--- config.mk ---
export PLATFORM = asap7
export DESIGN_NAME = mtr_duty_seq
export DESIGN_NICKNAME = d
export VERILOG_FILES = /design/src/rtl/mtr_duty_seq.sv
export SDC_FILE = /design/constraint.sdc
export NUM_CORES = 1
export LEC_CHECK = 0
export BUFFER_PORTS_ARGS = -buffer_cell BUFx2_ASAP7_75t_R
export CORE_ASPECT_RATIO = 0.8
export CORE_UTILIZATION = 45
export CORNER = WC
export CTS_CLUSTER_SIZE = 28
export DETAILED_ROUTE_END_ITERATION = 16
export GPL_TIMING_DRIVEN = 0
export HOLD_SLACK_MARGIN = 5.0
export SLEW_MARGIN = 20
export SYNTH_ARGS = -nofsm -noshare
export SYNTH_HDL_FRONTEND = slang
export SYNTH_SLANG_ARGS = --single-unit
--- constraint.sdc ---
# times in ps, capacitances in fF
create_clock -name clk -period 1190 [get_ports clk]
set_clock_uncertainty 20 [all_clocks]
set_input_delay 119 -clock clk [delete_from_list [all_inputs] [get_ports clk]]
set_output_delay 119 -clock clk [all_outputs]
set_load 10 [all_outputs]
--- src/rtl/mtr_duty_seq.sv ---
// Duty-command sequencer: slews left/right duties toward captured targets with a zero dwell on
// reversals. Optional macro MTR_DUTY_LIMIT_EN clamps captured targets to +/-MAX_DUTY.
module mtr_duty_seq #(
  parameter int unsigned TICK_DIV    = 1024,
  parameter int unsigned STEP        = 16,
  parameter int unsigned DWELL_TICKS = 8,
  parameter int unsigned MAX_DUTY    = 2047
) (
  input  logic               clk,
  input  logic               rst_n,
  input  logic               en,
  input  logic               tgt_vld,
  input  logic signed [11:0] lft_tgt,
  input  logic signed [11:0] rght_tgt,
  output logic signed [11:0] lft_duty,
  output logic signed [11:0] rght_duty,
  output logic               settled
);

  localparam int unsigned CntW = (TICK_DIV > 1) ? $clog2(TICK_DIV) : 1;
  localparam int unsigned DwW  = (DWELL_TICKS > 0) ? $clog2(DWELL_TICKS + 1) : 1;
  localparam logic signed [12:0] Step13 = 13'(STEP);
  localparam logic [CntW-1:0]    CntMax = CntW'(TICK_DIV - 1);
  localparam logic [DwW-1:0]     DwInit = DwW'(DWELL_TICKS);

  typedef enum logic {StRun, StDwell} ch_st_e;

  logic [CntW-1:0]    cnt_q;
  logic               tick;
  logic signed [11:0] tgt_q [2];
  logic signed [11:0] cur_q [2];
  ch_st_e             st_q  [2];
  logic [DwW-1:0]     dw_q  [2];
  logic               settled_q;

  logic signed [11:0] tgt_in   [2];
  logic signed [11:0] tgt_cap  [2];
  logic signed [12:0] cur13    [2];
  logic signed [12:0] tgt13    [2];
  logic signed [12:0] diff13   [2];
  logic signed [12:0] ramp13   [2];
  logic signed [12:0] rev13    [2];
  logic               reversal [2];

  assign tgt_in[0] = lft_tgt;
  assign tgt_in[1] = rght_tgt;
  assign tick      = en && (cnt_q == CntMax);

`ifdef MTR_DUTY_LIMIT_EN
  function automatic logic signed [11:0] lim_tgt(input logic signed [11:0] t);
    logic signed [12:0] t13;
    logic signed [12:0] pos;
    logic signed [12:0] neg;
    t13 = t;
    pos = 13'(MAX_DUTY);
    neg = -pos;
    if (t13 > pos) begin
      return pos[11:0];
    end else if (t13 < neg) begin
      return neg[11:0];
    end
    return t;
  endfunction

  always_comb begin
    for (int i = 0; i < 2; i++) begin
      tgt_cap[i] = lim_tgt(tgt_in[i]);
    end
  end
`else
  always_comb begin
    for (int i = 0; i < 2; i++) begin
      tgt_cap[i] = tgt_in[i];
    end
  end
`endif

  // 13-bit signed step arithmetic so differences across the full range never wrap.
  always_comb begin
    for (int i = 0; i < 2; i++) begin
      cur13[i]  = cur_q[i];
      tgt13[i]  = tgt_q[i];
      diff13[i] = tgt13[i] - cur13[i];
      if ((diff13[i] <= Step13) && (diff13[i] >= -Step13)) begin
        ramp13[i] = tgt13[i];
      end else if (diff13[i] > 13'sd0) begin
        ramp13[i] = cur13[i] + Step13;
      end else begin
        ramp13[i] = cur13[i] - Step13;
      end
      if (!cur_q[i][11]) begin
        rev13[i] = (cur13[i] <= Step13) ? 13'sd0 : cur13[i] - Step13;
      end else begin
        rev13[i] = (cur13[i] >= -Step13) ? 13'sd0 : cur13[i] + Step13;
      end
      reversal[i] = (cur_q[i] != 12'sd0) && (tgt_q[i] != 12'sd0) &&
                    (cur_q[i][11] != tgt_q[i][11]);
    end
  end

  always_ff @(posedge clk) begin
    if (!rst_n) begin
      cnt_q     <= '0;
      settled_q <= 1'b0;
      for (int i = 0; i < 2; i++) begin
        tgt_q[i] <= '0;
        cur_q[i] <= '0;
        st_q[i]  <= StRun;
        dw_q[i]  <= '0;
      end
    end else begin
      settled_q <= en && (st_q[0] == StRun) && (st_q[1] == StRun) &&
                   (cur_q[0] == tgt_q[0]) && (cur_q[1] == tgt_q[1]);
      if (tgt_vld) begin
        for (int i = 0; i < 2; i++) begin
          tgt_q[i] <= tgt_cap[i];
        end
      end
      if (!en) begin
        cnt_q <= '0;
        for (int i = 0; i < 2; i++) begin
          cur_q[i] <= '0;
          st_q[i]  <= StRun;
          dw_q[i]  <= '0;
        end
      end else begin
        cnt_q <= tick ? '0 : cnt_q + 1'b1;
        if (tick) begin
          for (int i = 0; i < 2; i++) begin
            unique case (st_q[i])
              StRun: begin
                if (reversal[i]) begin
                  cur_q[i] <= rev13[i][11:0];
                  if ((rev13[i] == 13'sd0) && (DWELL_TICKS > 0)) begin
                    st_q[i] <= StDwell;
                    dw_q[i] <= DwInit;
                  end
                end else begin
                  cur_q[i] <= ramp13[i][11:0];
                end
              end
              StDwell: begin
                cur_q[i] <= '0;
                dw_q[i]  <= dw_q[i] - 1'b1;
                if (dw_q[i] == DwW'(1)) begin
                  st_q[i] <= StRun;
                end
              end
              default: st_q[i] <= StRun;
            endcase
          end
        end
      end
    end
  end

  assign lft_duty  = cur_q[0];
  assign rght_duty = cur_q[1];
  assign settled   = settled_q;

endmodule

==> results.yml, run 1 <==
timing:
  max_slew_margin_pct: 58.3
  slew_viol_final: 0
  layout_setup_ws_ps: 272
  hold_viol: 0
  tns_ps: 0
  layout_min_cycle_time_ps: 918
  post-route-period-util_pct: 77.1
  finalSetupViolations: 0
  max_freq_mhz: 1090
  tightest_slew_ps: 133
  rsz0062_at_grt: "false"
clock_network:
  ctsHoldBuffers: 0
  cts_buffers: 9
  postCtsResizedCells: 0
  cts_setup_buffers: 0
  clkLatencyLatePin_ps: 95
  root_buffer: "BUFx4"
  htreeDepth: 3
  cts_tree: "done"
  clock_path_buffers: 2
  clock_sinks: 69
  clk_pin_slew_ps: 39
logic_synthesis:
  ys_seq_area_share_pct: 23.5
  ys_warn_count: 1
  synth_seq_cells: 69
  synth_area_leaders: "DFFHQNx1 23%, XNOR2x2 9.0%, AO21x1 6.1%, NAND2x1 5.8%, BUFx2 5.5%"
  syn-instance-count: 714
  synth-main-ff-cell: "DFFHQNx1"
  async_flop_share_pct: 0
  synth_area_um2: 85.8
  synth.avg_cell_area_um2: 0.120
  synthesis.nets: 744
  synth_top_area_share_pct: 23.5
  yosysTopAreaCell: "DFFHQNx1"
  ys_types: 42
grt:
  grt_max_degree: 14
  grt_usage_pct: 9.15
  overflow: 0
  grt_pass1_wl_um: 2970
  grt_pass1_vias: 5992
finish:
  area_growth_pct: 10.2
  layout.cells.non_filler: 872
  drive_gt1_share_pct: 44.9
  fin_nets: 807
  post-route-cell-area_um2: 94.6
  antenna_cells: 0
detailed_routing:
  via_per_inst: 7.44
  wl_um: 1880
  first_iter_violations: 143
  wl_per_cell_um: 2.15
  drc_errors: 0
  ant_nets: 0
  first_pass_iters: 4
  num_vias: 6491
place:
  post-place-ws_ps: 284
  dpl_cell_area_um2: 92.2
  placedCellCount: 856
  gp_congestion: 0.554
  place_hpwl_um: 1470
  port_buffers: 52
floorplanning:
  row_count: 45
  die_h_um: 14.3
  start_util_pct: 45.9
  io_pins: 53
  die_area_um2: 250
  coreArea_um2: 187
  dieWidth_um: 17.4
setup_path:
  crit_type: "register to register"
  end_kind: "register"
  path_max_fanout: 10
  worstPathRequired_ps: 1264
  crit_arrival_ps: 992
  start_kind: "register"
power:
  cellLeakagePower_nw: 1240
  powerDensity_mw_per_mm2: 1530
  peakVddDrop_uv: 656
flow_run:
  max_cap_violations: 0
worst_hold_path:
  worstHoldPathType: "register to register"
status:
  status: "complete, no violations"
[Yosys cell counts (3+ instances only)]
cell,count
AO211x2,3
DFFHQNx1,69
OR3x1,18
AO22x1,4
NOR2x1,20
AOI21x1,5
AO221x1,7
AO31x2,5
OR2x2,16
AND4x1,17
INVx1,69
AND5x1,10
AO21x1,60
AND2x2,33
BUFx2,65
AOI211x1,5
BUFx3,5
OA21x2,27
OA22x2,8
OAI21x1,15
NAND2x1,57
XOR2x2,16
OAI22x1,11
AND3x1,34
OR4x1,11
AO32x1,10
OA211x2,37
MAJx2,8
XNOR2x2,48
OA31x2,4
[layer usage]
metal  vias to the layer above  global-route usage, %  routed length (um)
M4                          33                   2.97                 163
M5                           0                   1.60                  30
M2                        3530                   23.7                 848
M3                         327                   16.4                 832
M1                        2601                      -                   -
M7                           -                      0                   0
M6                           0                      0                   0
[layout by cell type (no fill, tap or decap), types with 2 or more instances in the layout]
| master | n |
|---|---|
| BUFx2 | 117 |
| INVx1 | 69 |
| DFFHQNx1 | 69 |
| AO21x1 | 60 |
| NAND2x1 | 57 |
| XNOR2x2 | 48 |
| OA211x2 | 37 |
| AND3x1 | 34 |
| AND2x2 | 33 |
| OA21x2 | 27 |
| NOR2x1 | 20 |
| OR3x1 | 18 |
| AND4x1 | 17 |
| OR2x2 | 16 |
| XOR2x2 | 16 |
| OAI21x1 | 15 |
| OR4x1 | 11 |
| OAI22x1 | 11 |
| AO32x1 | 10 |
| AND5x1 | 10 |
| BUFx4 | 9 |
| MAJx2 | 8 |
| OA22x2 | 8 |
| AO221x1 | 7 |
| BUFx3 | 5 |
| AO31x2 | 5 |
| AOI211x1 | 5 |
| AOI21x1 | 5 |
| AO22x1 | 4 |
| OA31x2 | 4 |
| AO211x2 | 3 |
| INVx2 | 2 |
| AOI22x1 | 2 |
| AND5x2 | 2 |
| NOR3x1 | 2 |
| FAx1 | 2 |
| BUFx10 | 2 |
| INVx5 | 2 |
[final cells by class]
class / instances / area (um^2)
clock buffers: 12 / 1.76
fillers: 997 / 92.4
plain buffers: 71 / 5.32
repair buffers: 52 / 3.79
inverters: 71 / 3.13
flip-flops and latches: 69 / 20.1
multi-input cells: 503 / 57.2
well taps: 90 / 2.62
clock inverters: 4 / 0.598
[flip-flops by register name (all words and copies together) (netlist names)]
name     cells
cnt_q       10
cur_q       24
dw_q         8
settled      1
st_q         2
tgt_q       24
[where the power goes]
group	switching, W	leakage [nW]	total, W	internal, W
clock network	0.0000218	39.7	0.0000462	0.0000244
registers	0.00000248	182	0.0000580	0.0000553
logic	0.0000159	1020	0.0000400	0.0000231
total	0.0000402	1240	0.000144	0.000103
[worst max-delay path: stages, from the launching register on]
cell	delay [ps]
DFFHQNx1	115
XNOR2x2	72
AND2x2	32
AO32x1	53
AO21x1	46
AO21x1	51
MAJx2	51
FAx1	116
INVx1	33
NAND3x1	23
NOR3x1	27
AND5x2	88
NOR2x2	44
AO221x1	62
AO32x1	49
BUFx2	29
[stage by stage]
step           hold WS (ps)  util, %  total power [W]
2_1_floorplan          61.1        -        0.0000953
3_3_place_gp           64.4     49.3        0.0000998
3_5_place_dp           66.4     49.3         0.000100
4_1_cts                67.0     50.6         0.000145
5_1_grt                68.5     50.6         0.000149
6_report               67.9     50.6         0.000144
[final timing paths]
| path | from | endpoint | slack (ps) | cells past startpoint |
|---|---|---|---|---|
| setup / recovery | tgt_q[0][3] | cur_q[0][3] | 272 | 15 |
| hold / removal | dw_q[0][1] | dw_q[0][1] | 68 | 1 |
| setup reg to reg | tgt_q[0][3] | cur_q[0][3] | 272 | 15 |
| hold reg to reg | dw_q[0][1] | dw_q[0][1] | 68 | 1 |
[cell families (layout without fill, tap and decap cells)]
group                      count (synthesis)  after routing  synth area share [%]
AOI/OAI and AO/OA                        204            204                  28.3
DFF                                       69             69                  23.5
xor gates and xnor gates                  65             65                  12.2
buffers and inverters                    142            210                  9.86
adders and majority gates                 10             10                  1.70
and+or+nand+nor                          224            224                  24.5
No activity file was read; power rests on OpenSTA's default activity.
==> run 2, diff against run 1 <==
- clock period: 1190 -> 920 ps (I/O delays scaled with it)
==> results.yml, run 2 (same netlist as run 1, synthesis figures left out) <==
setup_path:
  crit_family: "compound AO/OA/AOI/OAI gates"
  cp.buffers_inverters: 2
  r2r_slack_ps: 23
  path_max_fanout: 10
  r2r_start: "cur_q[0][2]"
  end_kind: "register"
  worst-path-stages: 15
  r2r-end: "cur_q[0][3]"
  start_kind: "register"
  crit_path_start: "cur_q[0][2]"
  crit_type: "register to register"
  crit_path_end: "cur_q[0][3]"
  slowest_stage: "FAx1"
  crit_arrival_ps: 975
  r2r.worst_path.cells: 15
  cp_cell_sequence: "XNOR2x2 > AND2x2 > AO32x1 > AO21x1 > AO21x1 > MAJx2 > FAx1 > INVx1 > NAND3x1 > NOR3x1 > AND5x2 > NOR2x2 > AO221x1 > AO32x1 > BUFx2"
  worstPathRequired_ps: 998
  crit_path_max_incr_delay_ps: 114
detailed_routing:
  drc_errors: 0
  first_pass_iters: 4
  first_iter_violations: 131
  ant_nets: 0
  via_per_inst: 7.46
  wl_per_cell_um: 2.13
  wl_um: 1890
  num_vias: 6636
timing:
  finalSetupViolations: 0
  hold_viol: 0
  post-route-period-util_pct: 97.5
  max_slew_margin_pct: 58.1
  tns_ps: 0
  max_freq_mhz: 1110
  tightest_slew_ps: 134
  rsz0062_at_grt: "false"
  layout_min_cycle_time_ps: 897
  slew_viol_final: 0
finish:
  final_cell_mix: "132 x BUFx2, 69 x INVx1, 69 x DFFHQNx1, 60 x AO21x1, 57 x NAND2x1"
  area_growth_pct: 12.0
  fin_nets: 824
  drive_gt1_share_pct: 46.2
  top_regs: "cur_q: 24 flops, tgt_q: 24 flops, cnt_q: 10 flops"
  fill_cells: 995
  layout.cells.non_filler: 889
  antenna_cells: 0
  post-route-cell-area_um2: 96.1
  layout_commonest_cell: "BUFx2"
status:
  status: "complete, no violations"
grt:
  grt_pass1_vias: 5992
  overflow: 0
  grt_max_degree: 14
  grt_pass1_wl_um: 2970
  grt_usage_pct: 9.15
power:
  powerDensity_mw_per_mm2: 1950
  cellLeakagePower_nw: 1270
  power_w: 0.000187
  peakVddDrop_uv: 850
clock_network:
  clk_pin_slew_ps: 38
  ctsHoldBuffers: 0
  clock_path_buffers: 2
  cts_buffers: 9
  clock_sinks: 69
  cts_tree: "done"
  root_buffer: "BUFx4"
  htreeDepth: 3
  clkLatencyLatePin_ps: 95
place:
  placedCellCount: 856
  gp_congestion: 0.554
  place_hpwl_um: 1470
  port_buffers: 52
  dpl_cell_area_um2: 92.2
floorplanning:
  dieWidth_um: 17.4
  io_pins: 53
  die_h_um: 14.3
  coreArea_um2: 187
  die_area_um2: 250
  row_count: 45
  start_util_pct: 45.9
worst_hold_path:
  worstHoldPathType: "input port to register"
flow_run:
  max_cap_violations: 0
[run 2: cell types whose count changed in the layout (fill, tap and decap cells not counted), sizes merged]
| cell | previous run | this run |
|---|---|---|
| BUF | 135 | 152 |
[run 2: worst min-delay path: stages]
cell and delay [ps]:
BUFx2 23, OA211x2 46, BUFx2 29
[run 2: worst min-delay path by stage]
stage | cells past startpoint | endpoint | startpoint
after floorplan | 1 | dw_q[0][1] | dw_q[0][1]
after global placement | 1 | dw_q[0][1] | dw_q[0][1]
after detailed placement | 1 | dw_q[0][1] | dw_q[0][1]
after CTS | 3 | tgt_q[0][4] | lft_tgt[4]
after global routing | 3 | tgt_q[0][4] | lft_tgt[4]
final | 3 | tgt_q[0][4] | lft_tgt[4]
[run 2: where the power goes]
part,internal [W],switching (W)
Clock,0.0000315,0.0000282
Combinational,0.0000307,0.0000211
Sequential,0.0000716,0.00000309
Total,0.000134,0.0000524
[run 2: metal layers]
layer | up-vias | track usage [%] | routed length (um)
M4 | 33 | 2.97 | 171
M1 | 2635 | - | -
M3 | 353 | 16.4 | 836
M5 | 0 | 1.60 | 30
M7 | - | 0 | 0
M6 | 0 | 0 | 0
M2 | 3615 | 23.7 | 854
[run 2: cell type report]
type | count | area [um^2] | area share [%]
clock inverters | 4 | 0.598 | 0.622
well taps | 90 | 2.62 | 2.73
clock buffers | 12 | 1.76 | 1.84
plain buffers | 71 | 5.32 | 5.54
multi-input cells | 503 | 57.5 | 59.8
flip-flops and latches | 69 | 20.1 | 20.9
inverters | 71 | 3.13 | 3.26
repair buffers | 69 | 5.06 | 5.27
[run 2: timing repair]
| action | 4_1_cts | 5_1_grt |
|---|---|---|
| endpoints found under the setup margin | 0 | 9 |
| gates resized for setup | 0 | 2 |
| endpoints found under the hold margin | 0 | 0 |
| setup buffers | 0 | 17 |
[run 2: through the flow]
stage / hold slack [ps] / worst slack [ps] / utilization, %
floorplan: 61.1 / 25.5 / -
CTS: 44.9 / 3.96 / 50.6
finish: 49.3 / 23.1 / 51.4
global placement: 64.4 / 21.3 / 49.3
detailed placement: 66.4 / 14.3 / 49.3
global route: 41.5 / 3.39 / 51.4
==> run 3, diff against run 2 <==
- ABC_AREA: not set -> 1
- CAP_MARGIN: not set -> 5
==> results.yml, run 3 <==
detailed_routing:
  wl_per_cell_um: 2.03
  num_vias: 7121
  ant_nets: 0
  via_per_inst: 7.11
  wl_um: 2030
  drc_errors: 0
  first_pass_iters: 4
  first_iter_violations: 80
setup_path:
  crit_path_start: "cur_q[1][4]"
  path_max_fanout: 8
  crit_arrival_ps: 876
  r2r-end: "cur_q[1][9]"
  r2r_start: "cur_q[1][4]"
  worstPathRequired_ps: 975
  r2r.worst_path.cells: 16
  start_kind: "register"
  crit_type: "register to register"
  end_kind: "register"
  r2r_slack_ps: 99
flow_run:
  max_cap_violations: 0
finish:
  area_growth_pct: 11.0
  layout_commonest_cell: "INVx1"
  final_cell_mix: "107 x INVx1, 89 x NOR2x1, 86 x BUFx2, 84 x NAND2x1, 69 x DFFHQNx1"
  layout.cells.non_filler: 1002
  drive_gt1_share_pct: 30.5
  top_regs: "cur_q: 24 flops, tgt_q: 24 flops, cnt_q: 10 flops"
  post-route-cell-area_um2: 104
  antenna_cells: 0
  fill_cells: 1096
  utilization_pct: 51.1
  fin_nets: 933
timing:
  slew_viol_final: 0
  max_slew_margin_pct: 58.4
  tns_ps: 0
  max_freq_mhz: 1220
  layout_min_cycle_time_ps: 821
  finalSetupViolations: 0
  rsz0062_at_grt: "false"
  hold_viol: 0
  tightest_slew_ps: 133
  post-route-period-util_pct: 89.2
power:
  pwr-share-comb_pct: 36.5
  switchingPower_w: 0.0000750
  p_int_w: 0.000132
  powerDensity_mw_per_mm2: 1990
  cellLeakagePower_nw: 1340
  pwr-share-seq_pct: 36.0
  peakVddDrop_uv: 732
  sw_frac_of_total_pct: 36.1
  clock_power_share_pct: 27.6
logic_synthesis:
  synth_area_leaders: "DFFHQNx1 21%, NOR2x1 8.3%, NAND2x1 7.8%, OAI21x1 7.1%, AOI21x1 6.7%"
  async_flop_share_pct: 0
  synth-main-ff-cell: "DFFHQNx1"
  syn-instance-count: 816
  synth.most_common_cell: "INVx1"
  ys_top_cells_by_count: "107 x INVx1, 89 x NOR2x1, 84 x NAND2x1, 69 x DFFHQNx1, 57 x OAI21x1"
  synth_top_area_share_pct: 21.4
  ys_types: 50
  ys_seq_area_share_pct: 21.4
  yosysTopAreaCell: "DFFHQNx1"
  synth_area_um2: 94.1
  synth_seq_cells: 69
  synth.avg_cell_area_um2: 0.115
  synthesis.nets: 846
  ys_warn_count: 1
worst_hold_path:
  worstHoldPathType: "input port to register"
  hold_path_startpoint: "rght_tgt[11]"
  whs_endpoint: "tgt_q[0][23]"
  min_path_cells: 3
clock_network:
  clkLatencyLatePin_ps: 96
  htreeDepth: 3
  clk_pin_slew_ps: 38
  clock_sinks: 69
  root_buffer: "BUFx4"
  postCtsResizedCells: 0
  cts_tree: "done"
  clock_path_buffers: 2
  cts_buffers: 9
floorplanning:
  dieWidth_um: 18.2
  coreArea_um2: 204
  start_util_pct: 46.1
  row_count: 47
  die_h_um: 14.9
  io_pins: 53
  die_area_um2: 271
grt:
  grt_max_degree: 14
  overflow: 0
  grt_usage_pct: 9.33
  grtUsagem4_pct: 2.61
  grt.m3_usage_pct: 15.7
  grt_pass1_wl_um: 3260
  m2_usage_pct: 25.7
  grt_busiest_layer: "M2"
  grt_pass1_vias: 6529
place:
  port_buffers: 52
  gp_congestion: 0.604
  placedCellCount: 962
  place_hpwl_um: 1680
  dpl_cell_area_um2: 101
status:
  status: "complete, no violations"
[run 3: changes by cell type in the layout (fill, tap and decap cells not counted), moves of 16 or more]
cell | previous run | this run
NAND2x1 | 57 | 84
AOI21x1 | 5 | 54
OAI21x1 | 15 | 57
BUFx2 | 132 | 86
XOR2x2 | 16 | 36
INVx1 | 69 | 107
AO21x1 | 60 | 41
AO22x1 | 4 | 27
NOR2x1 | 20 | 89
OA211x2 | 37 | 1
INVx2 | 2 | 18
XNOR2x2 | 48 | 14
[run 3: cells by family after synthesis]
group	share of synthesized area [%]
buf+inv	10.1
compound gates	25.9
fa+ha+maj	1.13
flops	21.4
simple gates	31.8
xor+xnor	9.64
[run 3: per-stage QoR]
stage | setup WS (ps) | hold slack [ps] | total power [W]
2_1_floorplan | 162 | 54.1 | 0.000143
3_3_place_gp | 115 | 56.6 | 0.000151
3_5_place_dp | 109 | 59.5 | 0.000152
4_1_cts | 105 | 27.7 | 0.000209
5_1_grt | 66.2 | 24.0 | 0.000215
6_report | 99.1 | 30.6 | 0.000208
[run 3: how the worst max path moves through the flow]
stage,to,slack (ps),depth (start not counted)
global placement,cur_q[1][7],115,16
finish,cur_q[1][9],99,16
global route,cur_q[1][7],66,16
floorplan,cur_q[0][11],162,18
detailed placement,cur_q[1][7],109,16
CTS,cur_q[1][7],105,16
[run 3: layout make-up]
cell class	instances	area [um^2]	share of cell area [%]
Clock buffer	11	1.56	1.49
Inverter	134	6.53	6.26
Timing Repair Buffer	76	5.54	5.31
Tap cell	94	2.74	2.63
Sequential cell	69	20.1	19.3
Buffer	28	2.95	2.82
Clock inverter	5	0.467	0.447
Multi-Input combinational cell	585	64.5	61.8
[run 3: timing repair]
action / CTS / global route
hold endpoints to repair: 24 / 0
setup endpoints to repair: 0 / 0
hold buffers: 24 / 0
setup buffers: 0 / 0
[run 3: routing by layer]
layer  wire length (um)  vias up
M1                    -     2825
M2                  946     3911
M3                  869      345
M4                  177       40
M5                   40        0
M6                    0        0
M7                    0        -
[run 3: power groups by stage]
stage | Sequential, W | Combinational, W | Clock (W)
after floorplan | 0.0000770 | 0.0000658 | 0
after global placement | 0.0000775 | 0.0000737 | 0
after detailed placement | 0.0000776 | 0.0000743 | 0
after CTS | 0.0000747 | 0.0000757 | 0.0000582
after global routing | 0.0000748 | 0.0000795 | 0.0000605
final | 0.0000748 | 0.0000758 | 0.0000573
[run 3: critical path, cell delays in order, from the launching register on]
cell and delay [ps]:
DFFHQNx1 120, XNOR2x2 80, INVx1 23, NOR3x1 21, AOI21x1 36, OAI21x1 26
AO221x1 54, FAx1 112, INVx1 39, AOI21x1 24, NAND2x1 23, OAI21x1 40
NAND2x2 70, INVx6 33, NAND2x1 34, NAND2x1 22, AOI21x1 18
